==> src/rtl/sonic_cmd_exec.sv <==
// SoNIC command executor: decodes a latched host command, applies port control or fetches a
// statistic, and returns a 2-DW completion record. Optional: SONIC_CMD_RESP_TIMEOUT_EN.
module sonic_cmd_exec #(
  parameter int unsigned NUM_PORTS    = 2,
  parameter int unsigned STAT_WAIT    = 64,
  parameter int unsigned RESP_TIMEOUT = 1024
) (
  input  logic                 clk_in,
  input  logic                 rstn,
  input  logic                 init,
  input  logic                 cmd_go,
  input  logic [31:0]          cmd_type,
  input  logic [31:0]          cmd_param0,
  input  logic [31:0]          cmd_param1,
  input  logic [31:0]          cmd_param2,
  input  logic [63:0]          cmd_base_rc,
  input  logic                 cmd_3dw_rcadd,
  output logic [NUM_PORTS-1:0] port_en,
  output logic [31:0]          idle_gap,
  output logic [7:0]           stat_sel,
  output logic                 stat_req,
  input  logic                 stat_valid,
  input  logic [31:0]          stat_data,
  output logic                 resp_req,
  input  logic                 resp_ack,
  output logic [63:0]          resp_addr,
  output logic                 resp_3dw,
  output logic [63:0]          resp_data,
  output logic                 busy,
  output logic [15:0]          drop_cnt,
  output logic                 resp_timeout
);

  localparam logic [7:0] OP_PORT_START = 8'h01;
  localparam logic [7:0] OP_PORT_STOP  = 8'h02;
  localparam logic [7:0] OP_SET_IDLE   = 8'h03;
  localparam logic [7:0] OP_READ_STAT  = 8'h04;

  localparam logic [7:0] ST_OK           = 8'h00;
  localparam logic [7:0] ST_BAD_OPCODE   = 8'h01;
  localparam logic [7:0] ST_BAD_PARAM    = 8'h02;
  localparam logic [7:0] ST_STAT_TIMEOUT = 8'h03;

  typedef enum logic [1:0] {S_IDLE, S_DECODE, S_STAT, S_RESP} state_t;

  state_t      state, state_nx;
  logic [7:0]  cap_op;
  logic [15:0] cap_tag;
  logic [31:0] cap_p0;
  logic [63:0] cap_base;
  logic        cap_3dw;
  logic [31:0] result;
  logic [7:0]  status;
  logic [31:0] stat_cnt;
  logic [31:0] mask_hi;
  logic        accept, bad_mask, stat_expire, resp_done;
  logic        unused_inputs;

  assign unused_inputs = ^{cmd_type[15:8], cmd_param1, cmd_param2};

  assign accept      = cmd_go && !init && (state == S_IDLE);
  assign mask_hi     = cap_p0 >> NUM_PORTS;
  assign bad_mask    = (cap_p0 == '0) || (mask_hi != '0);
  assign stat_expire = (stat_cnt == 32'(STAT_WAIT - 1));

  assign busy      = (state != S_IDLE);
  assign stat_req  = (state == S_STAT) && !init;
  assign resp_req  = (state == S_RESP) && (cap_base != '0) && !init;
  assign resp_addr = cap_base;
  assign resp_3dw  = cap_3dw;
  assign resp_data = {result, cap_tag, status, cap_op};

`ifdef SONIC_CMD_RESP_TIMEOUT_EN
  logic [31:0] rsp_cnt;
  logic        rsp_expire;

  assign rsp_expire = resp_req && !resp_ack && (rsp_cnt == 32'(RESP_TIMEOUT - 1));
  assign resp_done  = (cap_base == '0) || (resp_req && resp_ack) || rsp_expire;

  always_ff @(posedge clk_in or negedge rstn) begin
    if (!rstn) begin
      rsp_cnt      <= '0;
      resp_timeout <= 1'b0;
    end else begin
      rsp_cnt <= resp_req ? rsp_cnt + 32'd1 : '0;
      if (rsp_expire) resp_timeout <= 1'b1;
    end
  end
`else
  assign resp_done    = (cap_base == '0) || (resp_req && resp_ack);
  assign resp_timeout = 1'b0;
`endif

  always_ff @(posedge clk_in or negedge rstn) begin
    if (!rstn) state <= S_IDLE;
    else       state <= state_nx;
  end

  always_comb begin
    state_nx = state;
    case (state)
      S_IDLE:   if (accept) state_nx = S_DECODE;
      S_DECODE: state_nx = (cap_op == OP_READ_STAT) ? S_STAT : S_RESP;
      S_STAT:   if (stat_valid || stat_expire) state_nx = S_RESP;
      S_RESP:   if (resp_done) state_nx = S_IDLE;
      default:  state_nx = S_IDLE;
    endcase
    if (init) state_nx = S_IDLE;
  end

  // drop_cnt keeps counting through init; only rstn clears it
  always_ff @(posedge clk_in or negedge rstn) begin
    if (!rstn) drop_cnt <= '0;
    else if (cmd_go && (init || state != S_IDLE) && drop_cnt != '1) drop_cnt <= drop_cnt + 16'd1;
  end

  always_ff @(posedge clk_in or negedge rstn) begin
    if (!rstn) begin
      cap_op   <= '0;
      cap_tag  <= '0;
      cap_p0   <= '0;
      cap_base <= '0;
      cap_3dw  <= 1'b0;
      result   <= '0;
      status   <= '0;
      stat_cnt <= '0;
      port_en  <= '0;
      idle_gap <= '0;
      stat_sel <= '0;
    end else if (init) begin
      port_en  <= '0;
      idle_gap <= '0;
      stat_cnt <= '0;
    end else begin
      if (accept) begin
        cap_op   <= cmd_type[7:0];
        cap_tag  <= cmd_type[31:16];
        cap_p0   <= cmd_param0;
        cap_base <= cmd_base_rc;
        cap_3dw  <= cmd_3dw_rcadd;
      end
      case (state)
        S_DECODE: begin
          result   <= cap_p0;
          status   <= ST_OK;
          stat_cnt <= '0;
          case (cap_op)
            OP_PORT_START: begin
              if (bad_mask) status <= ST_BAD_PARAM;
              else          port_en <= port_en | cap_p0[NUM_PORTS-1:0];
            end
            OP_PORT_STOP: begin
              if (bad_mask) status <= ST_BAD_PARAM;
              else          port_en <= port_en & ~cap_p0[NUM_PORTS-1:0];
            end
            OP_SET_IDLE: begin
              if (cap_p0 == '0) status <= ST_BAD_PARAM;
              else              idle_gap <= cap_p0;
            end
            OP_READ_STAT: stat_sel <= cap_p0[7:0];
            default:      status <= ST_BAD_OPCODE;
          endcase
        end
        S_STAT: begin
          stat_cnt <= stat_cnt + 32'd1;
          if (stat_valid) begin
            result <= stat_data;
            status <= ST_OK;
          end else if (stat_expire) begin
            result <= '0;
            status <= ST_STAT_TIMEOUT;
          end
        end
        default: ;
      endcase
    end
  end

endmodule

==> config.mk <==
export PLATFORM = asap7
export DESIGN_NAME = sonic_cmd_exec
export DESIGN_NICKNAME = d
export VERILOG_FILES = /design/src/rtl/sonic_cmd_exec.sv
export SDC_FILE = /design/constraint.sdc
export NUM_CORES = 1
export LEC_CHECK = 0
export BUFFER_PORTS_ARGS = -buffer_cell BUFx4_ASAP7_75t_R
export CAP_MARGIN = 30
export CORE_ASPECT_RATIO = 2
export CORE_MARGIN = 2
export CORE_UTILIZATION = 57
export CORNER = BC
export CTS_BUF_LIST = BUFx16f_ASAP7_75t_R
export DETAILED_ROUTE_END_ITERATION = 8
export GPL_TIMING_DRIVEN = 1
export PLACE_DENSITY_LB_ADDON = 0.1
export SYNTH_ARGS = -nofsm -noshare
export SYNTH_HDL_FRONTEND = slang
export SYNTH_SLANG_ARGS = --single-unit
==> constraint.sdc <==
# times in ps, capacitances in fF
create_clock -name clk_in -period 360 [get_ports clk_in]
set_input_delay 18 -clock clk_in [delete_from_list [all_inputs] [get_ports clk_in]]
set_output_delay 18 -clock clk_in [all_outputs]
set_load 2 [all_outputs]
==> results of run 1 <==
how the worst max path moves through the flow:
stage | from | to | slack (ps) | cells past startpoint
2_1_floorplan | stat_cnt[0]$_DFFE_PN0P_ | stat_cnt[18]$_DFFE_PN0P_ | 132 | 7
3_5_place_dp | state[0]$_DFFE_PN0P_ | status[0]$_DFFE_PN0P_ | 74 | 5
4_1_cts | state[0]$_DFFE_PN0P_ | stat_req | 62 | 4
5_1_grt | state[0]$_DFFE_PN0P_ | stat_req | 53 | 4
6_report | state[0]$_DFFE_PN0P_ | stat_req | 59 | 4
3_3_place_gp | state[1]$_DFFE_PN0P_ | result[6]$_DFFE_PN0P_ | 77 | 5
layout by cell type (no fill, tap or decap), types with 13 or more instances in the layout:
cell,instances
BUFx4,341
BUFx2,261
DFFASRHQNx1,247
TIEHIx1,247
INVx1,233
AO21x1,170
NOR2x1,129
OR3x1,64
OA21x2,53
AND3x1,38
OAI22x1,34
AND4x1,31
OAI21x1,22
NAND2x1,20
AND2x2,18
OR4x1,13
BUFx16f,13
layout make-up:
cell class	instances	area, µm²
clock buffer	13	4.17
clock inverter	9	1.02
fill	1292	55.1
inverter	233	10.2
multi-input combinational	668	65.7
sequential	247	93.6
tap	182	5.31
tie	254	11.1
timing repair buffer	619	56.3
cells by family (layout without fill, tap and decap cells):
family                 Yosys count  in the layout  synth area share [%]
AO/OA/AOI/OAI                  303            303                  17.8
XOR/XNOR                        11             11                  1.01
buffers and inverters          308            874                  9.01
other                            2            254                0.0499
flip-flops                     247            247                  53.5
AND/OR/NAND/NOR                354            354                  18.7
synth_stat cells (3+ instances only):
cell type,n,area [µm²]
AND2x2,18,1.57
AND3x1,38,3.32
AND4x1,32,3.27
AND5x1,12,1.40
AO21x1,170,14.9
AOI211x1,3,0.525
AOI21x1,12,1.40
BUFx2,71,5.18
BUFx3,3,0.262
DFFASRHQNx1,247,93.6
INVx1,233,10.2
NAND2x1,20,1.75
NAND3x1,5,0.802
NOR2x1,129,11.3
OA21x2,53,5.41
OAI21x1,22,2.57
OAI22x1,34,4.96
OR2x2,10,0.875
OR3x1,64,5.60
OR4x1,13,1.33
OR5x1,8,0.933
XNOR2x2,10,1.60
where the power goes:
part,leakage [nW],total (W),internal (W),switching (W)
clock,4.90,0.000727,0.000349,0.000378
combinational,88.8,0.00182,0.00103,0.000797
sequential,27.5,0.00163,0.00131,0.000317
stage by stage:
stage / area [µm²] / hold WS, ps / instances / worst slack, ps / util [%]
after floorplan: 186 / 1.10 / 1477 / 132 / -
after global placement: 223 / 31.5 / 1941 / 76.7 / 73.7
after detailed placement: 223 / 31.8 / 1942 / 74.3 / 73.8
after CTS: 247 / 0.0962 / 2224 / 62.1 / 81.8
after global routing: 247 / 1.31 / 2225 / 52.6 / 81.8
final: 247 / 0.994 / 2225 / 58.8 / 81.8
worst max-delay path: stages (launching register included):
cell and delay [ps]:
DFFASRHQNx1 60, INVx1 19, OR3x1 27, INVx1 67, BUFx4 43
per-layer routing:
metal | global-route usage, % | vias to the layer above
M5 | 2.30 | 0
M1 | - | 5353
M7 | 0 | -
M2 | 26.9 | 7953
M3 | 27.7 | 1424
M6 | 0 | 0
M4 | 6.37 | 141
state kept, by name, summed over array words and instances, names as in the netlist:
| name | count |
|---|---|
| status | 2 |
| idle_gap | 32 |
| stat_cnt | 32 |
| cap_p0 | 32 |
| resp_3dw | 1 |
| cap_op | 8 |
| port_en | 2 |
| stat_sel | 8 |
| resp_addr | 64 |
| cap_tag | 16 |
| result | 32 |
| state | 2 |
| drop_cnt | 16 |
==> impl_metrics.yaml, run 1 <==
timing:
  fin_crit_sh_pct: 83.7
  rsz0062_at_grt: "false"
  final_hold_viol_count: 0
  slew_headroom_pct: 25.2
  final.setup.tns_ps: 0
  slew_viol_final: 0
  fmax_mhz: 3320
  final.setup_skew_ps: 6.34
  period_minus_slack_ps: 301
  setup_viol: 0
  worstMarginPinSlew_ps: 239
clock_network:
  clk_pin_slew_worst_paths_ps: 20
  h-tree-depth: 1
  root_buffer: "BUFx16f"
  cts_sinks: 247
  ctsResizeCount: 0
  clock_path_buffers: 3
  clk_latency_ps: 56
  cts_hold_buf: 260
  cts-buffers-inserted: 13
  cts_tree: "built"
  cts_setup_buffers: 0
detailed_routing:
  vias: 14871
  highest_layer: "M5"
  drc: 0
  first_pass_iters: 4
  routed-wl-m4_um: 916
  first_iter_violations: 556
  routedWlPerCell_um: 2.33
  viasPerCell: 6.68
  wl_m3_um: 2610
  ant_nets: 0
  wl_m2_um: 1520
  finalWirelength_um: 5180
layout:
  final_nets: 2267
  drive_above_1_share_pct: 36.3
  syn2layout_area_growth_pct: 41.2
  antenna_cells: 0
global_route:
  grt_pass1_vias: 14014
  grt-ovfl-total: 0
  grt_pass1_wl_um: 7850
  grt_max_degree: 84
  grt_util_all_layers_pct: 13.0
die:
  core_area_um2: 303
  dieWidth_um: 16.4
  rows: 91
  initial_core_util_pct: 57.9
  die_y_um: 28.8
  io_pins: 422
  dieArea_um2: 472
critical_path:
  worstRegToRegCells: 5
  path_max_fanout: 24
  r2r_slack_ps: 66
  critical_path_class: "register to output pin"
  regToRegEndpoint: "result[8]$_DFFE_PN0P_"
  worstReg2RegStart: "state[0]$_DFFE_PN0P_"
  cp_data_arrival_time_ps: 283
  worst_ep_required_time_ps: 342
  worstSetupStartpointType: "register"
  worst_setup_path_end_kind: "output pin"
power:
  vdd.ir_drop.worst_uv: 6230
  p_total_w: 0.00418
  cellPowerDensity_nw_per_um2: 16900
  cellLeakagePower_nw: 121
synthesis:
  syn_area_um2: 175
  async_flop_share_pct: 100
  synth.yosys.seq_area_share_pct: 53.5
  synth_area_per_cell_um2: 0.143
  synth_seq_cells: 247
  synth_warnings: 1
  syn_inst: 1225
  ys_types: 37
  ys.flop_type: "DFFASRHQNx1"
place:
  io_buffers: 342
  dp_hpwl_um: 3630
  gp_congestion: 0.589
worst_hold_path:
  worstHoldPathType: "primary input to async pin"
outcome:
  status: "finished clean"
job:
  cap_violations: 0
Power figures use the tool's default switching activity.
==> run 2, diff against run 1 <==
--- a/config.mk
+++ b/config.mk
@@ -5,11 +5,12 @@
 export SDC_FILE = /design/constraint.sdc
 export NUM_CORES = 1
 export LEC_CHECK = 0
+export ABC_AREA = 1
 export BUFFER_PORTS_ARGS = -buffer_cell BUFx4_ASAP7_75t_R
 export CAP_MARGIN = 30
 export CORE_ASPECT_RATIO = 2
 export CORE_MARGIN = 2
-export CORE_UTILIZATION = 57
+export CORE_UTILIZATION = 55
 export CORNER = BC
 export CTS_BUF_LIST = BUFx16f_ASAP7_75t_R
 export DETAILED_ROUTE_END_ITERATION = 8
==> constraint.sdc (replaced) <==
# times in ps, capacitances in fF
create_clock -name clk_in -period 295 [get_ports clk_in]
set_input_delay 14.75 -clock clk_in [delete_from_list [all_inputs] [get_ports clk_in]]
set_output_delay 14.75 -clock clk_in [all_outputs]
set_load 2 [all_outputs]
==> run 2 against run 1 <==
  * Utilization decreased by 5.0 points
  * Sequential cell count unchanged
  * Global-route usage decreased by 0.50 points
  * Power increased by 49%
  * Cell count increased by 15%
  * Routed wire length increased by 11%
  * Die area increased by 16%
  * Via count increased by 13%
  * Non-clock buffer count increased by 47
  * Critical path depth increased by 1
  * Sequential power increased by 39%
  * Critical path type unchanged
==> impl_metrics.yaml, run 2 <==
synthesis:
  ys_types: 34
  synth_warnings: 1
  synth.yosys.seq_area_share_pct: 46.4
  synth_area_leaders: "DFFASRHQNx1, NAND2x1, AO21x1"
  yosys.area.top_type_share_pct: 46.4
  synth-xor-area-share_pct: 1.19
  synth_seq_cells: 247
  ys.flop_type: "DFFASRHQNx1"
  synth_compound_area_share_pct: 13.6
  synthAdderAreaFrac_pct: 0
  syn_area_um2: 202
  synth_commonest_cells: "INVx1, DFFASRHQNx1, NAND2x1, AO21x1, AND3x1"
  yosysMostFrequentCell: "INVx1"
  synth_comb_area_leader: "simple AND/OR/NAND/NOR gates"
  yosys.area.top_type: "DFFASRHQNx1"
  synth_area_per_cell_um2: 0.133
  syn_inst: 1515
  async_flop_share_pct: 100
  synth-simple-area-share_pct: 29.3
clock_network:
  clk_pin_slew_worst_paths_ps: 17
  clock_path_buffers: 3
  h-tree-depth: 1
  cts-buffers-inserted: 13
  clk_latency_ps: 57
  root_buffer: "BUFx16f"
  cts_tree: "built"
  cts_setup_buffers: 0
  cts_sinks: 247
detailed_routing:
  drc: 0
  wl_m2_um: 1730
  vias: 16819
  routedWlPerCell_um: 2.25
  finalWirelength_um: 5780
  viasPerCell: 6.56
  wl_m3_um: 2990
  first_iter_violations: 276
  first_pass_iters: 4
  routed-wl-m4_um: 906
  ant_nets: 0
global_route:
  grt_util_all_layers_pct: 12.5
  grt-ovfl-total: 0
  grt_max_degree: 108
  grt_pass1_wl_um: 8750
  grt_pass1_vias: 15812
layout:
  final_cell_mix: "BUFx4, BUFx2, INVx1"
  antenna_cells: 0
  syn2layout_area_growth_pct: 36.9
  final_nets: 2588
  largest_register_ffs: 64
  nFillCells: 1686
  final_common_cell: "BUFx4"
  drive_above_1_share_pct: 33.4
timing:
  final_hold_viol_count: 0
  period_minus_slack_ps: 261
  final.setup.tns_ps: 0
  fin_crit_sh_pct: 88.5
  setup_viol: 0
  worstMarginPinSlew_ps: 237
  fmax_mhz: 3830
  slew_viol_final: 0
  final.setup_skew_ps: 7.38
  slew_headroom_pct: 25.9
  rsz0062_at_grt: "false"
job:
  cap_violations: 0
power:
  cellPowerDensity_nw_per_um2: 22600
  p_total_w: 0.00624
  vdd.ir_drop.worst_uv: 7670
  cellLeakagePower_nw: 139
place:
  io_buffers: 342
  dp_hpwl_um: 4110
  gp_congestion: 0.588
die:
  io_pins: 422
  dieArea_um2: 545
  initial_core_util_pct: 56.1
  die_y_um: 31.1
  core_area_um2: 359
  dieWidth_um: 17.5
  rows: 99
critical_path:
  critical_path_class: "register to output pin"
  worstSetupStartpointType: "register"
  crit_chain: "INVx1, NAND2x2, NOR2x1, BUFx3, BUFx4"
  slowest_delay_ps: 52
  cp_slowest_cell: "DFFASRHQNx1"
  worst_ep_required_time_ps: 280
  worst_setup_path_end_kind: "output pin"
  path_max_fanout: 25
  cp_data_arrival_time_ps: 246
worst_hold_path:
  worstHoldPathType: "primary input to register"
outcome:
  status: "finished clean"
[run 2: final cells by class]
type	count	area [µm²]	share of cell area (%)
clock inverter	9	0.875	0.317
inverter	268	11.8	4.29
tie	254	11.1	4.02
timing repair buffer	666	59.8	21.7
sequential	247	93.6	33.9
clock buffer	13	4.17	1.51
multi-input combinational	907	88.9	32.2
tap	198	5.77	2.09
[run 2: what timing repair did]
action | CTS | global route
resized for setup | 0 | 0
hold endpoints to repair | 242 | 0
hold buffers | 293 | 0
[run 2: per-stage QoR]
stage	std cells	util [%]	area (µm²)	worst slack, ps	hold WS, ps
2_1_floorplan	1767	-	213	80.8	-2.15
3_3_place_gp	2246	69.4	249	52.1	28.0
3_5_place_dp	2246	69.4	249	50.6	28.1
4_1_cts	2561	76.7	276	28.9	0.00946
5_1_grt	2562	76.8	276	21.5	2.21
6_report	2562	76.8	276	33.8	3.51
[run 2: path summary, 6_finish.rpt]
check	start	cells after the start	slack (ps)	endpoint
worst min register to register	status[0]$_DFFE_PN0P_	1	41	status[0]$_DFFE_PN0P_
worst max-delay path	state[1]$_DFFE_PN0P_	5	34	stat_req
worst max register to register	state[0]$_DFFE_PN0P_	5	42	resp_addr[23]$_DFFE_PN0P_
min in group asynchronous	rstn	5	16	idle_gap[17]$_DFFE_PN0P_
max in group asynchronous	rstn	6	174	resp_addr[41]$_DFFE_PN0P_
worst min-delay path	cmd_go	3	4	cap_p0[31]$_DFFE_PN0P_
[run 2: power breakdown]
| group | total (W) | switching (W) | leakage [nW] | internal [W] |
|---|---|---|---|---|
| combinational | 0.00311 | 0.00153 | 106 | 0.00158 |
| clock | 0.000871 | 0.000451 | 4.69 | 0.000420 |
| sequential | 0.00226 | 0.000414 | 27.6 | 0.00185 |
| total | 0.00624 | 0.00239 | 139 | 0.00384 |
[run 2: critical path: cells and delay by family, from the launching register on]
kind          cells  cell delay [ps]
buf+inv           3               90
flops             1               52
simple gates      2               42
[run 2: cell families (layout without fill, tap and decap cells)]
logic type | after synthesis | after routing
AOI/OAI and AO/OA | 280 | 280
xor gates and xnor gates | 15 | 15
buffers and inverters | 359 | 956
DFF | 247 | 247
other | 2 | 254
and+or+nand+nor | 612 | 612
[run 2: metal layers]
layer	track usage, %	vias to the layer above	share of wire (%)
M1	-	6197	-
M2	25.2	9037	30
M3	27.2	1423	52
M4	5.95	160	16
M5	2.32	2	2.6
M6	0	0	0.017
M7	0	-	0
==> run 3, diff against run 2 <==
--- a/config.mk
+++ b/config.mk
@@ -6,7 +6,7 @@
 export NUM_CORES = 1
 export LEC_CHECK = 0
 export ABC_AREA = 1
-export BUFFER_PORTS_ARGS = -buffer_cell BUFx4_ASAP7_75t_R
+export BUFFER_PORTS_ARGS = -buffer_cell BUFx2_ASAP7_75t_R
 export CAP_MARGIN = 30
 export CORE_ASPECT_RATIO = 2
 export CORE_MARGIN = 2
==> run 3 against run 2 <==
  * Routed wire length fell by 2.7%
  * Fmax rose by 0.31%
  * Cell count fell by 0.62%
  * Sequential cell count did not move
  * Critical path depth rose by 3
  * Setup slack improved by 0.82 ps
  * Non-clock buffer count fell by 14
  * Sequential power barely moved
  * Clock skew fell by 1.3 ps
  * Combinational power fell by 11%
==> impl_metrics.yaml, run 3 (synthesis gave the netlist of run 2 again) <==
timing:
  final.setup_skew_ps: 6.05
  slew_viol_final: 0
  rsz0062_at_grt: "false"
  final.setup.tns_ps: 0
  worstMarginPinSlew_ps: 184
  period_minus_slack_ps: 260
  setup_viol: 0
  fin_crit_sh_pct: 88.3
  fmax_mhz: 3840
  final_hold_viol_count: 0
  slew_headroom_pct: 42.6
  setup_slack_ps: 34.6
die:
  io_pins: 422
  core_area_um2: 359
  dieWidth_um: 17.5
  dieArea_um2: 545
  rows: 99
  initial_core_util_pct: 56.1
  die_y_um: 31.1
critical_path:
  critPathTopFamily: "simple AND/OR/NAND/NOR gates"
  crit_chain: "NOR2x2, NAND3x1, INVx1, NAND3x1, OAI21x1, NAND2x2, BUFx6f, OA21x2"
  path_buf_inv: 2
  cp_slowest_cell: "DFFASRHQNx1"
  path_max_fanout: 30
  crit_top_cell: "NAND3x1"
  slowest_delay_ps: 56
  cp_data_arrival_time_ps: 299
  worst_ep_required_time_ps: 333
  worstSetupStartpointType: "register"
  worst_setup_path_end_kind: "register"
  critical_path_class: "register to register"
layout:
  multi_input_area_um2: 88.9
  syn2layout_area_growth_pct: 31.1
  final_common_cell: "BUFx2"
  antenna_cells: 0
  final_cell_mix: "BUFx2, INVx1, DFFASRHQNx1, TIEHIx1, NAND2x1"
  drive_above_1_share_pct: 32.9
  largest_register_ffs: 64
  layout.cells.non_filler: 2546
  final_core_util_pct: 73.6
  final_nets: 2574
  regArea_um2: 93.6
  nFillCells: 1738
detailed_routing:
  vias: 16722
  ant_nets: 0
  first_pass_iters: 7
  finalWirelength_um: 5620
  routedWlPerCell_um: 2.21
  drc: 0
  first_iter_violations: 419
  viasPerCell: 6.57
power:
  cellLeakagePower_nw: 126
  cellPowerDensity_nw_per_um2: 22300
  p_total_w: 0.00589
  vdd.ir_drop.worst_uv: 7260
place:
  io_buffers: 342
  gp_congestion: 0.594
  dp_hpwl_um: 4000
  post-place-ws_ps: 48.7
  placedCellCount: 2245
clock_network:
  cts_sinks: 247
  cts_tree: "built"
  clk_latency_ps: 54
  clk_pin_slew_worst_paths_ps: 16
  h-tree-depth: 1
  root_buffer: "BUFx16f"
  clock_path_buffers: 3
  cts-buffers-inserted: 13
worst_hold_path:
  worstHoldPathType: "primary input to register"
global_route:
  grt-ovfl-total: 0
  grt_pass1_wl_um: 8600
  grt_pass1_vias: 15704
  grt_max_degree: 122
  grt_util_all_layers_pct: 12.2
outcome:
  status: "finished clean"
job:
  cap_violations: 0
## run 3: power breakdown
group | total, W | switching, W | internal (W)
registers | 0.00226 | 0.000415 | 0.00185
logic | 0.00278 | 0.00152 | 0.00127
clock network | 0.000845 | 0.000431 | 0.000414
## run 3: worst reg2reg max path: cells and delay by family, from the launching register on
kind | cells | stage delay (ps)
flops | 1 | 56
buf+inv | 2 | 42
compound gates | 2 | 62
simple gates | 4 | 85
## run 3: metal layers
metal	routed length (µm)	GRT usage (%)	vias to the layer above
M7	0	0	-
M6	0	0	0
M5	182	2.67	0
M4	939	5.84	171
M3	2830	26.1	1446
M2	1670	24.7	8938
M1	-	-	6167
## run 3: final timing paths
| check | startpoint | slack, ps | end | cells past startpoint |
|---|---|---|---|---|
| max in group asynchronous | rstn | 214 | result[11]$_DFFE_PN0P_ | 4 |
| worst max register to register | stat_cnt[0]$_DFFE_PN0P_ | 35 | result[29]$_DFFE_PN0P_ | 8 |
| worst max-delay path | stat_cnt[0]$_DFFE_PN0P_ | 35 | result[29]$_DFFE_PN0P_ | 8 |
| worst min register to register | status[0]$_DFFE_PN0P_ | 41 | status[0]$_DFFE_PN0P_ | 1 |
| worst min-delay path | stat_valid | 4 | state[1]$_DFFE_PN0P_ | 6 |
| min in group asynchronous | rstn | 6 | cap_tag[4]$_DFFE_PN0P_ | 4 |
## run 3: final cells by class
| type | instances | area share [%] |
|---|---|---|
| tap | 198 | 2.18 |
| sequential | 247 | 35.4 |
| tie | 254 | 4.20 |
| multi-input combinational | 907 | 33.6 |
| clock inverter | 7 | 0.160 |
| timing repair buffer | 652 | 18.4 |
| clock buffer | 13 | 1.58 |
| inverter | 268 | 4.48 |
## run 3: per-stage QoR
step	area, µm²	hold WS [ps]
detailed placement	239	24.7
global route	265	2.00
finish	265	4.20
floorplan	213	-2.15
CTS	265	0.422
global placement	239	24.5
## run 3: repair_timing
item / 4_1_cts / 5_1_grt
gates resized for setup: 0 / 0
setup buffers: 0 / 0
hold endpoints to repair: 217 / 0
hold buffers: 281 / 0
